<file path="src/rtl/key_conditioner_if.sv">
// key_conditioner_if: signal bundle between the pushbutton/game-step side and
// the key conditioner.
//   KEY1     raw right-turn pushbutton, asynchronous, active-low
//   KEY3     raw left-turn pushbutton, asynchronous, active-low
//   game_tik one-cycle strobe marking a snake move step
//   right_P  pending right-turn command, active-high
//   left_P   pending left-turn command, active-high
// master drives keys and game_tik and reads the commands; slave is the conditioner.
interface key_conditioner_if;
    logic KEY1;
    logic KEY3;
    logic game_tik;
    logic right_P;
    logic left_P;

    modport master (
        output KEY1,
        output KEY3,
        output game_tik,
        input  right_P,
        input  left_P
    );

    modport slave (
        input  KEY1,
        input  KEY3,
        input  game_tik,
        output right_P,
        output left_P
    );
endinterface

</file>
<file path="src/rtl/key_conditioner.sv">
// key_conditioner: synchronizes and debounces two active-low pushbuttons and
// turns each accepted press into a pending turn command that the game
// consumes on its move strobe.
//   clock_25  sole clock (25 MHz pixel clock)
//   reset     asynchronous, active-low reset
//   bus       key_conditioner_if.slave: KEY1/KEY3 raw keys, game_tik strobe,
//             right_P/left_P pending command outputs
// Parameters: DEBOUNCE_CYCLES stable cycles to accept a level change,
//             CNT_BIT counter width (2**CNT_BIT > DEBOUNCE_CYCLES).
module key_conditioner #(
    parameter int unsigned DEBOUNCE_CYCLES = 250000,
    parameter int unsigned CNT_BIT         = 18
) (
    input logic              clock_25,
    input logic              reset,
    key_conditioner_if.slave bus
);

    typedef enum logic [1:0] {
        RELEASED      = 2'd0,
        PRESS_CHECK   = 2'd1,
        PRESSED       = 2'd2,
        RELEASE_CHECK = 2'd3
    } db_state_t;

    typedef enum logic [1:0] {
        NONE  = 2'b00,
        LEFT  = 2'b01,
        RIGHT = 2'b10
    } cmd_t;

    localparam logic [CNT_BIT-1:0] LAST_COUNT = CNT_BIT'(DEBOUNCE_CYCLES - 1);

    // Index 0 is the right-turn key (KEY1), index 1 the left-turn key (KEY3).
    logic [1:0]         raw;
    logic [1:0]         sync_a;
    logic [1:0]         sync_b;
    logic [1:0]         press;
    db_state_t          state [2];
    logic [CNT_BIT-1:0] count [2];
    cmd_t               pending;

    assign raw = {bus.KEY3, bus.KEY1};

    always_ff @(posedge clock_25 or negedge reset) begin
        if (!reset) begin
            sync_a <= '1;
            sync_b <= '1;
        end else begin
            sync_a <= raw;
            sync_b <= sync_a;
        end
    end

    // Both check states count the level samples after entry; the transition
    // is taken on the sample where the count already sits at LAST_COUNT.
    always_ff @(posedge clock_25 or negedge reset) begin
        if (!reset) begin
            for (int unsigned k = 0; k < 2; k++) begin
                state[k] <= RELEASED;
                count[k] <= '0;
            end
        end else begin
            for (int unsigned k = 0; k < 2; k++) begin
                unique case (state[k])
                    RELEASED: begin
                        if (!sync_b[k]) begin
                            state[k] <= PRESS_CHECK;
                            count[k] <= '0;
                        end
                    end
                    PRESS_CHECK: begin
                        if (sync_b[k]) begin
                            state[k] <= RELEASED;
                            count[k] <= '0;
                        end else if (count[k] == LAST_COUNT) begin
                            state[k] <= PRESSED;
                            count[k] <= '0;
                        end else begin
                            count[k] <= count[k] + CNT_BIT'(1);
                        end
                    end
                    PRESSED: begin
                        if (sync_b[k]) begin
                            state[k] <= RELEASE_CHECK;
                            count[k] <= '0;
                        end
                    end
                    RELEASE_CHECK: begin
                        if (!sync_b[k]) begin
                            state[k] <= PRESSED;
                            count[k] <= '0;
                        end else if (count[k] == LAST_COUNT) begin
                            state[k] <= RELEASED;
                            count[k] <= '0;
                        end else begin
                            count[k] <= count[k] + CNT_BIT'(1);
                        end
                    end
                endcase
            end
        end
    end

    // Press event is decoded from the PRESS_CHECK -> PRESSED transition so the
    // pending register loads on the same edge the FSM enters PRESSED.
    always_comb begin
        press = '0;
        for (int unsigned k = 0; k < 2; k++) begin
            press[k] = (state[k] == PRESS_CHECK) && !sync_b[k] && (count[k] == LAST_COUNT);
        end
    end

    always_ff @(posedge clock_25 or negedge reset) begin
        if (!reset) begin
            pending <= NONE;
        end else begin
            case (press)
                2'b01:   pending <= RIGHT;
                2'b10:   pending <= LEFT;
                2'b00:   if (bus.game_tik) pending <= NONE;
                default: pending <= pending;
            endcase
        end
    end

    assign bus.right_P = (pending == RIGHT);
    assign bus.left_P  = (pending == LEFT);

endmodule

</file>
<file path="src/flat_wrapper.sv">
// flat-port wrapper written by rule: the top's interface ports become plain ports
module key_conditioner_flat 
#(
    parameter int unsigned DEBOUNCE_CYCLES = 250000,
    parameter int unsigned CNT_BIT         = 18
)
  (clock_25, reset, bus_KEY1, bus_KEY3, bus_game_tik, bus_right_P, bus_left_P);
  key_conditioner_if bus_i ();
  input logic clock_25;
  input logic reset;
  input wire logic [$bits(bus_i.KEY1)-1:0] bus_KEY1;
  input wire logic [$bits(bus_i.KEY3)-1:0] bus_KEY3;
  input wire logic [$bits(bus_i.game_tik)-1:0] bus_game_tik;
  output wire logic [$bits(bus_i.right_P)-1:0] bus_right_P;
  output wire logic [$bits(bus_i.left_P)-1:0] bus_left_P;
  assign bus_i.KEY1 = bus_KEY1;
  assign bus_i.KEY3 = bus_KEY3;
  assign bus_i.game_tik = bus_game_tik;
  assign bus_right_P = bus_i.right_P;
  assign bus_left_P = bus_i.left_P;
  key_conditioner #(.DEBOUNCE_CYCLES(DEBOUNCE_CYCLES), .CNT_BIT(CNT_BIT)) u_core (.clock_25(clock_25), .reset(reset), .bus(bus_i));
endmodule
</file>
<file path="config.mk">
export PLATFORM = asap7
export DESIGN_NAME = key_conditioner_flat
export DESIGN_NICKNAME = d
export VERILOG_FILES = /design/src/rtl/key_conditioner_if.sv /design/src/rtl/key_conditioner.sv /design/src/flat_wrapper.sv
export SDC_FILE = /design/constraint.sdc
export NUM_CORES = 1
export LEC_CHECK = 0
export BUFFER_PORTS_ARGS = -buffer_cell BUFx2_ASAP7_75t_R
export CAP_MARGIN = 20
export CELL_PAD_IN_SITES_DETAIL_PLACEMENT = 1
export CELL_PAD_IN_SITES_GLOBAL_PLACEMENT = 1
export CORE_MARGIN = 1.5
export CORE_UTILIZATION = 55
export CORNER = TC
export CTS_BUF_LIST = BUFx4_ASAP7_75t_R
export CTS_CLUSTER_DIAMETER = 40
export DETAILED_ROUTE_END_ITERATION = 10
export HOLD_SLACK_MARGIN = 10.0
export PLACE_DENSITY_LB_ADDON = 0.1
export SETUP_SLACK_MARGIN = 40.0
export SLEW_MARGIN = 20
export SYNTH_ARGS = -nofsm -noshare
export SYNTH_HDL_FRONTEND = slang
export SYNTH_SLANG_ARGS = --single-unit
</file>
<file path="constraint.sdc">
# times in ps, capacitances in fF
create_clock -name clock_25 -period 880 [get_ports clock_25]
set_clock_uncertainty 15 [all_clocks]
set_input_delay 176 -clock clock_25 [delete_from_list [all_inputs] [get_ports clock_25]]
set_output_delay 176 -clock clock_25 [all_outputs]
set_load 3 [all_outputs]
</file>
==> impl_metrics.json, run 1 <==
{
  "wirelength_microns": 701,
  "postSynth.asyncResetShare": 1.00,
  "ctsHtreeMaxLevel": 2,
  "worst-slew-pin-transition_ps": 152,
  "dpl_worst_slack_ps": 515,
  "worstPathCellList": "AND2x2 > BUFx2",
  "grt_pass1_vias": 2584,
  "yosys-top-cells-area": "DFFASRHQNx1_ASAP7_75t_R (46%), AO21x1_ASAP7_75t_R (13%), INVx1_ASAP7_75t_R (5.4%), AND3x1_ASAP7_75t_R (3.0%), AND4x1_ASAP7_75t_R (3.0%)",
  "rsz0062_at_grt": "false",
  "timing.critical_path.max_delay_family": "flip-flops",
  "clock_latency_on_the_worst_skew_pair_ps": 58,
  "initial_utilization": 0.567,
  "nets": 335,
  "top_level_ports": 7,
  "critPathLaunch": "u_core.pending[1]",
  "timing.setup.critical_path_class": "register to output pin",
  "postSynthCellCount": 282,
  "io_buffer_count": 6,
  "reg2reg_from": "u_core.count[2]",
  "route.detailed.vias_per_inst": 6.94,
  "critical_path_cell_count": 2,
  "yosysUniqueCellTypes": 29,
  "grt-ovfl-total": 0,
  "crit_buf_inv": 1,
  "cap_violations": 0,
  "drt-pass1-iter-count": 3,
  "floorplan.die_area_sq_um": 128,
  "wire_length_of_the_first_global_routing_pass_microns": 1170,
  "post_synth_most_frequent_cells": "AO21x1_ASAP7_75t_R (55), INVx1_ASAP7_75t_R (47), DFFASRHQNx1_ASAP7_75t_R (46), AND3x1_ASAP7_75t_R (13), NOR2x1_ASAP7_75t_R (12)",
  "number_of_hold_violations_in_the_final_report": 0,
  "outcome": "completed",
  "die_x_microns": 11.3,
  "cts_max_path_buffers": 2,
  "worst-r2r-cell-count": 5,
  "min-delay-path-class": "register to register",
  "cts.sinks": 46,
  "synthesis.yosys.warnings": 1,
  "tritoncts.num_buffers": 5,
  "all_layer_global_routing_usage": 0.0702,
  "die-height_microns": 11.3,
  "drt_drc_violations_left": 0,
  "report.power.total_uw": 79.6,
  "cts.clk_slew.worst_paths_ps": 28,
  "post_layout_nonfiller_instances": 391,
  "syn_to_final_growth_pct": 10.8,
  "post_synth_instance_area_sq_um": 38.0,
  "via_count": 2714,
  "synth_flop_cell": "DFFASRHQNx1_ASAP7_75t_R",
  "period_minus_slack_ps": 386,
  "drt-wirelength-per-cell_microns": 1.79,
  "critPathCaptureType": "output pin",
  "slew_violations": 0,
  "detail_route.iter0.violations": 91,
  "postCtsSetupRepairBufs": 0,
  "cts_repair_resize_count": 0,
  "leakagePower_uw": 0.0268,
  "dp.cells": 383,
  "yosys.cell_count.top_type": "AO21x1_ASAP7_75t_R",
  "setup-violations-final": 0,
  "cp.required_ps": 689,
  "synthesized_flop_and_latch_total": 46,
  "finalWeightedCongestion": 0.533,
  "hpwlAfterDp_microns": 515,
  "timing.rr.end": "u_core.count[15]",
  "maximum_number_of_pins_on_one_net_before_global_route_repair": 47,
  "crit_path_slowest_cell": "DFFASRHQNx1_ASAP7_75t_R",
  "crit_path_max_incr_delay_ps": 81,
  "cts_tree": "built",
  "post_synth.cell_area_avg_sq_um": 0.135,
  "min_period_over_period": 0.438,
  "r2r_slack_ps": 500,
  "worst-path-max-fanout": 4,
  "synth-seq-area-share": 0.459,
  "worst_ir_drop_vdd_uv": 837,
  "clockRootBuffer": "BUFx4_ASAP7_75t_R",
  "finalSetupTns_ps": 0,
  "antenna_cells": 0,
  "core-area_sq_um": 66.9,
  "synth.top_cell.area_share": 0.459,
  "holdWs_ps": 28.6,
  "ant_nets": 0,
  "yosysTopAreaCell": "DFFASRHQNx1_ASAP7_75t_R",
  "fin_ws_ps": 494,
  "crit_path_start_kind": "register",
  "p_per_area_nw_per_um2": 1890,
  "post_route_cells_drive_above_1_share": 0.130,
  "relSlewSlack": 0.525,
  "highest_achievable_clock_rate_ghz": 2.59,
  "num_rows": 30,
  "cts.hold.buffers_added": 0,
  "worstSetupEndpoint": "bus_left_P",
  "worst-endpoint-arrival_ps": 195
}
==> state kept, by name, summed over array words and instances (netlist names) <==
signal,cells
u_core.count,36
u_core.pending,2
u_core.state,4
u_core.sync_a,2
u_core.sync_b,2
==> cells by family after synthesis <==
family	count (synthesis)	share of synthesized area
compound gates	80	0.211
flops	46	0.459
simple gates	95	0.243
buf+inv	58	0.0772
other cells	1	0.00115
xor+xnor	2	0.00845
==> per-stage QoR <==
stage          instance area [sq um]  utilization
6_report                        42.0        0.628
5_1_grt                         42.0        0.628
2_1_floorplan                   39.9            -
4_1_cts                         42.0        0.628
3_3_place_gp                    41.3        0.618
3_5_place_dp                    41.3        0.618
==> where the power goes <==
group          leakage (uW)  switching [uW]  internal, uW
clock network      0.000801            20.5          11.6
logic                0.0192            6.59          3.37
registers           0.00673           0.999          36.5
==> cell usage in the layout, fill, tap and decap left out, types with 4 or more instances in the layout <==
cell,netlist,final
INVx1_ASAP7_75t_R,47,47
BUFx4_ASAP7_75t_R,0,5
DFFASRHQNx1_ASAP7_75t_R,46,46
AND3x1_ASAP7_75t_R,13,13
AO32x1_ASAP7_75t_R,4,4
OR4x1_ASAP7_75t_R,11,11
BUFx2_ASAP7_75t_R,10,6
OR3x1_ASAP7_75t_R,8,8
AO21x1_ASAP7_75t_R,55,55
NOR2x1_ASAP7_75t_R,12,12
TIEHIx1_ASAP7_75t_R,1,46
AND2x2_ASAP7_75t_R,5,5
OR2x2_ASAP7_75t_R,11,11
NAND2x1_ASAP7_75t_R,8,8
AND5x1_ASAP7_75t_R,5,5
OR5x1_ASAP7_75t_R,8,8
OA21x2_ASAP7_75t_R,6,6
AND4x1_ASAP7_75t_R,11,11
==> worst min-delay path by stage <==
stage                startpoint          endpoint  slack [ps]  depth (start not counted)
6_report       u_core.sync_a[1]  u_core.sync_b[1]          29                          1
5_1_grt        u_core.sync_a[1]  u_core.sync_b[1]          31                          1
4_1_cts        u_core.sync_a[1]  u_core.sync_b[1]          29                          1
3_5_place_dp   u_core.sync_a[0]  u_core.sync_b[0]          33                          1
3_3_place_gp   u_core.sync_a[0]  u_core.sync_b[0]          32                          1
2_1_floorplan  u_core.sync_a[0]  u_core.sync_b[0]          32                          1
==> cell type report <==
class                   instances  area [sq um]
flip-flops and latches         46          17.4
multi-input cells             177          17.6
tie cells                      46          2.01
fillers                       501          24.9
inverters                      47          2.06
repair buffers                  7         0.525
well taps                      60          1.75
clock inverters                 3         0.204
clock buffers                   5         0.510
==> routing by layer <==
layer	part of all wire	wire length [microns]	up-vias	track usage
M5	0.023	16	0	0.0188
M1	-	-	1042	-
M4	0.053	37	16	0.0163
M2	0.38	269	1552	0.150
M6	0	0	0	0
M3	0.54	377	104	0.155
M7	0	0	-	0
(Power assumes the default switching activity.)
==> inputs of run 2 (changes only) <==
CORE_UTILIZATION = 47   (was 55)
clock period = 310 ps   (was 880 ps; I/O delays follow)
==> run 2 against run 1 <==
Against the previous run:
- largest cell class unchanged
- critical path type is now register to register
- first-iteration DRC count shrank 55%
- hold slack got worse by 14 ps
- via count rose by 10%
- worst setup slack got worse by 500 ps
- the flow now finishes with violations (negative setup slack)
==> impl_metrics.json, run 2 (same netlist as run 1, synthesis figures left out) <==
{
  "post_layout_nonfiller_instances": 462,
  "worstSetupEndpoint": "u_core.count[15]",
  "period_minus_slack_ps": 318,
  "clock_latency_on_the_worst_skew_pair_ps": 58,
  "critPathCaptureType": "register",
  "holdWs_ps": 14.8,
  "p_per_area_nw_per_um2": 4850,
  "rsz0062_at_grt": "true",
  "worst-r2r-cell-count": 5,
  "num_rows": 32,
  "largest_register": "u_core.count",
  "drt-pass1-iter-count": 4,
  "io_buffer_count": 6,
  "die-height_microns": 12.0,
  "syn_to_final_growth_pct": 30.8,
  "min-delay-path-class": "primary input to register",
  "failed_checks": "negative setup slack",
  "outcome": "finished with violations",
  "all_layer_global_routing_usage": 0.0682,
  "maximum_number_of_pins_on_one_net_before_global_route_repair": 25,
  "finalWeightedCongestion": 0.517,
  "fill_cells": 608,
  "floorplan.die_area_sq_um": 144,
  "antenna_cells": 0,
  "die_x_microns": 12.0,
  "post_route_cells_drive_above_1_share": 0.299,
  "fin_ws_ps": -7.51,
  "wirelength_microns": 828,
  "r2r_slack_ps": -8,
  "max_ffs_per_register": 36,
  "clockRootBuffer": "BUFx4_ASAP7_75t_R",
  "layout.cells.most_common_list": "AO21x1_ASAP7_75t_R (55), BUFx3_ASAP7_75t_R (51), INVx1_ASAP7_75t_R (46), DFFASRHQNx1_ASAP7_75t_R (46), TIEHIx1_ASAP7_75t_R (46)",
  "cts.clk_slew.worst_paths_ps": 28,
  "relSlewSlack": 0.657,
  "worst_ir_drop_vdd_uv": 2400,
  "top_regs": "u_core.count x36, u_core.state x4",
  "drt-wirelength-per-cell_microns": 1.79,
  "hpwlAfterDp_microns": 556,
  "cts_max_path_buffers": 2,
  "initial_utilization": 0.490,
  "cts.sinks": 46,
  "wire_length_of_the_first_global_routing_pass_microns": 1340,
  "drt_drc_violations_left": 0,
  "route.detailed.vias_per_inst": 6.47,
  "sequential_cell_area_sq_um": 17.4,
  "critPathLaunch": "u_core.count[4]",
  "cp.required_ps": 348,
  "highest_achievable_clock_rate_ghz": 3.15,
  "ctsHtreeMaxLevel": 2,
  "detail_route.iter0.violations": 41,
  "report.power.total_uw": 241,
  "dp.cells": 425,
  "core-area_sq_um": 77.4,
  "leading_cell_type_in_the_layout_fill_and_taps_excluded": "AO21x1_ASAP7_75t_R",
  "tritoncts.num_buffers": 5,
  "crit_path_start_kind": "register",
  "via_count": 2991,
  "ant_nets": 0,
  "worst-slew-pin-transition_ps": 110,
  "worst-endpoint-arrival_ps": 356,
  "finalSetupTns_ps": -17.5,
  "timing.setup.critical_path_class": "register to register",
  "grt_pass1_vias": 2952,
  "number_of_hold_violations_in_the_final_report": 0,
  "worst-path-max-fanout": 8,
  "cts_tree": "built",
  "top_level_ports": 7,
  "leakagePower_uw": 0.0412,
  "multiInputGateArea_sq_um": 18.4,
  "timing.rr.end": "u_core.count[15]",
  "finalCoreUtilization": 0.641,
  "min_period_over_period": 1.02,
  "grt-ovfl-total": 0,
  "setup-violations-final": 7,
  "nets": 403,
  "slew_violations": 0,
  "cap_violations": 0,
  "reg2reg_from": "u_core.count[4]"
}
## run 2: changes by cell type in the layout (fill, tap and decap cells not counted), moves of 2 or more
cell                change
AND5x2_ASAP7_75t_R      +3
BUFx3_ASAP7_75t_R      +50
AND5x1_ASAP7_75t_R      -3
NOR3x1_ASAP7_75t_R      -2
INVx3_ASAP7_75t_R       -2
BUFx6f_ASAP7_75t_R     +13
NOR3x2_ASAP7_75t_R      +2
BUFx2_ASAP7_75t_R       +5
## run 2: worst min-delay path by stage
stage / cells past startpoint / startpoint / to / slack (ps)
6_report: 3 / bus_game_tik / u_core.pending[1] / 15
2_1_floorplan: 0 / reset / u_core.sync_a[0] / 20
3_5_place_dp: 1 / u_core.sync_a[0] / u_core.sync_b[0] / 32
3_3_place_gp: 1 / u_core.sync_a[1] / u_core.sync_b[1] / 32
5_1_grt: 3 / bus_game_tik / u_core.pending[1] / 15
4_1_cts: 3 / bus_game_tik / u_core.pending[1] / 15
## run 2: timing repair
action	in CTS	in global routing
cloned	2	0
hold endpoints to repair	20	0
pin swaps	24	9
setup endpoints to repair	40	41
resized for setup	11	3
setup buffers	15	8
hold buffers	5	0
## run 2: cell type report
cell class | count | area share
Multi-Input combinational cell | 177 | 0.371
Timing Repair Buffer | 75 | 0.144
Clock inverter | 1 | 0.00176
Clock buffer | 6 | 0.0123
Tap cell | 64 | 0.0376
Tie cell | 46 | 0.0405
Sequential cell | 46 | 0.351
Inverter | 47 | 0.0417
## run 2: worst max-delay path: stages, from the launching register on
cell and delay [ps]:
DFFASRHQNx1_ASAP7_75t_R 65, OR5x1_ASAP7_75t_R 63, OR5x2_ASAP7_75t_R 73, OR2x2_ASAP7_75t_R 33, OA211x2_ASAP7_75t_R 31, AO221x1_ASAP7_75t_R 31
## run 2: routing by layer
| metal | share of wire | wire length [microns] | vias to the layer above | GRT usage |
|---|---|---|---|---|
| M1 | - | - | 1175 | - |
| M2 | 0.36 | 301 | 1712 | 0.138 |
| M3 | 0.57 | 475 | 93 | 0.162 |
| M4 | 0.047 | 39 | 11 | 0.0135 |
| M5 | 0.014 | 12 | 0 | 0.0119 |
| M6 | 0 | 0 | 0 | 0 |
| M7 | 0 | 0 | - | 0 |
## run 2: power breakdown
group / total (uW) / switching (uW) / internal [uW] / leakage, uW
sequential: 106 / 1.89 / 104 / 0.00673
combinational: 40.5 / 22.6 / 17.8 / 0.0337
clock: 94.8 / 58.0 / 36.7 / 0.000819
total: 241 / 82.6 / 158 / 0.0412
## run 2: stage by stage
stage	setup WS (ps)	instance area, sq um
2_1_floorplan	-5.91	41.0
3_3_place_gp	-7.97	45.8
3_5_place_dp	-10.4	45.8
4_1_cts	-3.07	48.9
5_1_grt	-11.7	49.7
6_report	-7.51	49.7
==> inputs of run 3 (changes only) <==
==> constraint.sdc (replaced) <==
# times in ps, capacitances in fF
create_clock -name clock_25 -period 310 [get_ports clock_25]
set_clock_uncertainty 15 [all_clocks]
set_input_delay 15.5 -clock clock_25 [delete_from_list [all_inputs] [get_ports clock_25]]
set_output_delay 15.5 -clock clock_25 [all_outputs]
set_load 3 [all_outputs]
==> run 3 against run 2 <==
Against the previous run:
- combinational power up 5.4%
- via count rose by 1.8%
- highest routed layer unchanged
- total power up 0.74%
- the flow still finishes with violations (negative setup slack)
- sequential share of layout area fell by 0.32 points
- utilization up 0.58 points
- sequential power about the same
- wire length grew 3.4%
- design area up 0.91%
==> impl_metrics.json, run 3 (same netlist as run 1, synthesis figures left out) <==
{
  "clockRootBuffer": "BUFx4_ASAP7_75t_R",
  "min_period_over_period": 1.01,
  "worst-endpoint-arrival_ps": 352,
  "leakagePower_uw": 0.0404,
  "nets": 410,
  "syn_to_final_growth_pct": 32.0,
  "core-area_sq_um": 77.4,
  "antenna_cells": 0,
  "fin_ws_ps": -3.28,
  "rsz0062_at_grt": "true",
  "maximum_number_of_pins_on_one_net_before_global_route_repair": 33,
  "post_route_cells_drive_above_1_share": 0.313,
  "top_regs": "u_core.count x36, u_core.state x4",
  "outcome": "finished with violations",
  "multiInputGateArea_sq_um": 18.7,
  "hpwlAfterDp_microns": 535,
  "num_rows": 32,
  "worst-path-max-fanout": 8,
  "cp.required_ps": 349,
  "crit_path_start_kind": "register",
  "drt-wirelength-per-cell_microns": 1.82,
  "layout.cells.most_common_list": "AO21x1_ASAP7_75t_R (55), INVx1_ASAP7_75t_R (47), BUFx3_ASAP7_75t_R (47)",
  "drt-pass1-iter-count": 3,
  "cts.sinks": 46,
  "cts_max_path_buffers": 2,
  "dp.cells": 425,
  "dpl_worst_slack_ps": -7.26,
  "initial_utilization": 0.490,
  "dpl-instance-area_sq_um": 45.8,
  "largest_register": "u_core.count",
  "cellInternalPower_uw": 160,
  "min-delay-path-class": "primary input to register",
  "cts_tree": "built",
  "sequential_cell_area_sq_um": 17.4,
  "failed_checks": "negative setup slack",
  "ctsHtreeMaxLevel": 2,
  "cts.clk_slew.worst_paths_ps": 26,
  "share_comb_of_total_power": 0.176,
  "finalCoreUtilization": 0.647,
  "setup-violations-final": 1,
  "post_layout_nonfiller_instances": 470,
  "grt_pass1_vias": 2968,
  "relSlewSlack": 0.522,
  "top_level_ports": 7,
  "cap_violations": 0,
  "wire_length_of_the_first_global_routing_pass_microns": 1380,
  "design_area_sq_um": 50.1,
  "all_layer_global_routing_usage": 0.0709,
  "critPathCaptureType": "register",
  "grt-ovfl-total": 0,
  "route.detailed.vias_per_inst": 6.48,
  "period_minus_slack_ps": 313,
  "max_ffs_per_register": 36,
  "finalWeightedCongestion": 0.523,
  "timing.setup.critical_path_class": "register to register",
  "number_of_hold_violations_in_the_final_report": 0,
  "drt_drc_violations_left": 0,
  "relative_contribution_of_sequential_cells_to_total_power": 0.436,
  "via_count": 3044,
  "worstPathCellList": "OR5x1 > OR5x2 > OR2x2 > OA211x2 > AO221x1",
  "crit_path_slowest_cell": "OR5x2_ASAP7_75t_R",
  "tritoncts.num_buffers": 5,
  "highest_achievable_clock_rate_ghz": 3.19,
  "switching_power_uw": 82.9,
  "die-height_microns": 12.0,
  "detail_route.iter0.violations": 63,
  "leading_cell_type_in_the_layout_fill_and_taps_excluded": "AO21x1_ASAP7_75t_R",
  "clock_latency_on_the_worst_skew_pair_ps": 58,
  "swShare": 0.342,
  "slew_violations": 0,
  "wirelength_microns": 856,
  "worst_ir_drop_vdd_uv": 1710,
  "crit_path_max_incr_delay_ps": 75,
  "floorplan.die_area_sq_um": 144,
  "p_per_area_nw_per_um2": 4840,
  "worst-slew-pin-transition_ps": 153,
  "pwr-share-clk": 0.388,
  "report.power.total_uw": 243,
  "die_x_microns": 12.0,
  "io_buffer_count": 6,
  "fill_cells": 594,
  "ant_nets": 0
}
run 3: cell count changes in the layout (fill, tap and decap cells not counted), sizes merged:
cell  change
INV       +1
BUF       +7
run 3: cell type report:
cell class | count | share of cell area
Multi-Input combinational cell | 177 | 0.372
Sequential cell | 46 | 0.348
Timing Repair Buffer | 82 | 0.147
Inverter | 47 | 0.0410
Tie cell | 46 | 0.0401
Tap cell | 64 | 0.0372
Clock buffer | 6 | 0.0122
Clock inverter | 2 | 0.00233
run 3: power by group through the flow:
| stage | Combinational [uW] | Clock (uW) | Sequential [uW] |
|---|---|---|---|
| floorplan | 24.1 | 0 | 110 |
| global placement | 33.2 | 0 | 109 |
| detailed placement | 33.6 | 0 | 109 |
| CTS | 41.0 | 94.4 | 106 |
| global route | 44.8 | 98.2 | 106 |
| finish | 42.7 | 94.1 | 106 |
run 3: repair_timing:
item / 4_1_cts / 5_1_grt
setup endpoints to repair: 39 / 40
endpoints found under the hold margin: 36 / 0
cloned: 2 / 0
hold buffers: 19 / 0
gates resized for setup: 9 / 3
pin swaps: 19 / 6
setup buffers: 12 / 4
run 3: final timing paths:
kind | depth (start not counted) | slack, ps | endpoint | startpoint
setup / recovery | 5 | -3 | u_core.count[15] | u_core.count[2]
hold / removal | 6 | 17 | u_core.pending[1] | bus_game_tik
setup reg to reg | 5 | -3 | u_core.count[15] | u_core.count[2]
hold reg to reg | 1 | 34 | u_core.sync_b[1] | u_core.sync_a[1]
max in group asynchronous | 5 | 179 | u_core.sync_a[0] | reset
min in group asynchronous | 6 | 20 | u_core.count[14] | reset
run 3: critical path, delay by kind of cell (launching register included):
kind	cells	cell delay, ps
AND/OR/NAND/NOR	3	166
AO/OA/AOI/OAI	2	62
flip-flops	1	64
run 3: per-layer routing:
layer / wire length, microns / up-vias / GRT usage
M7: 0 / - / 0
M6: 0 / 0 / 0
M5: 14 / 0 / 0.0147
M4: 51 / 12 / 0.0138
M3: 479 / 123 / 0.164
M2: 311 / 1719 / 0.147
M1: - / 1190 / -
run 3: stage by stage:
step                      hold slack, ps  setup TNS [ps]
after floorplan                    -26.2           -7.07
after global placement              5.91           -14.9
after detailed placement            6.01           -13.3
after CTS                           14.6          -0.970
after global routing                17.9           -37.4
final                               16.8           -3.28
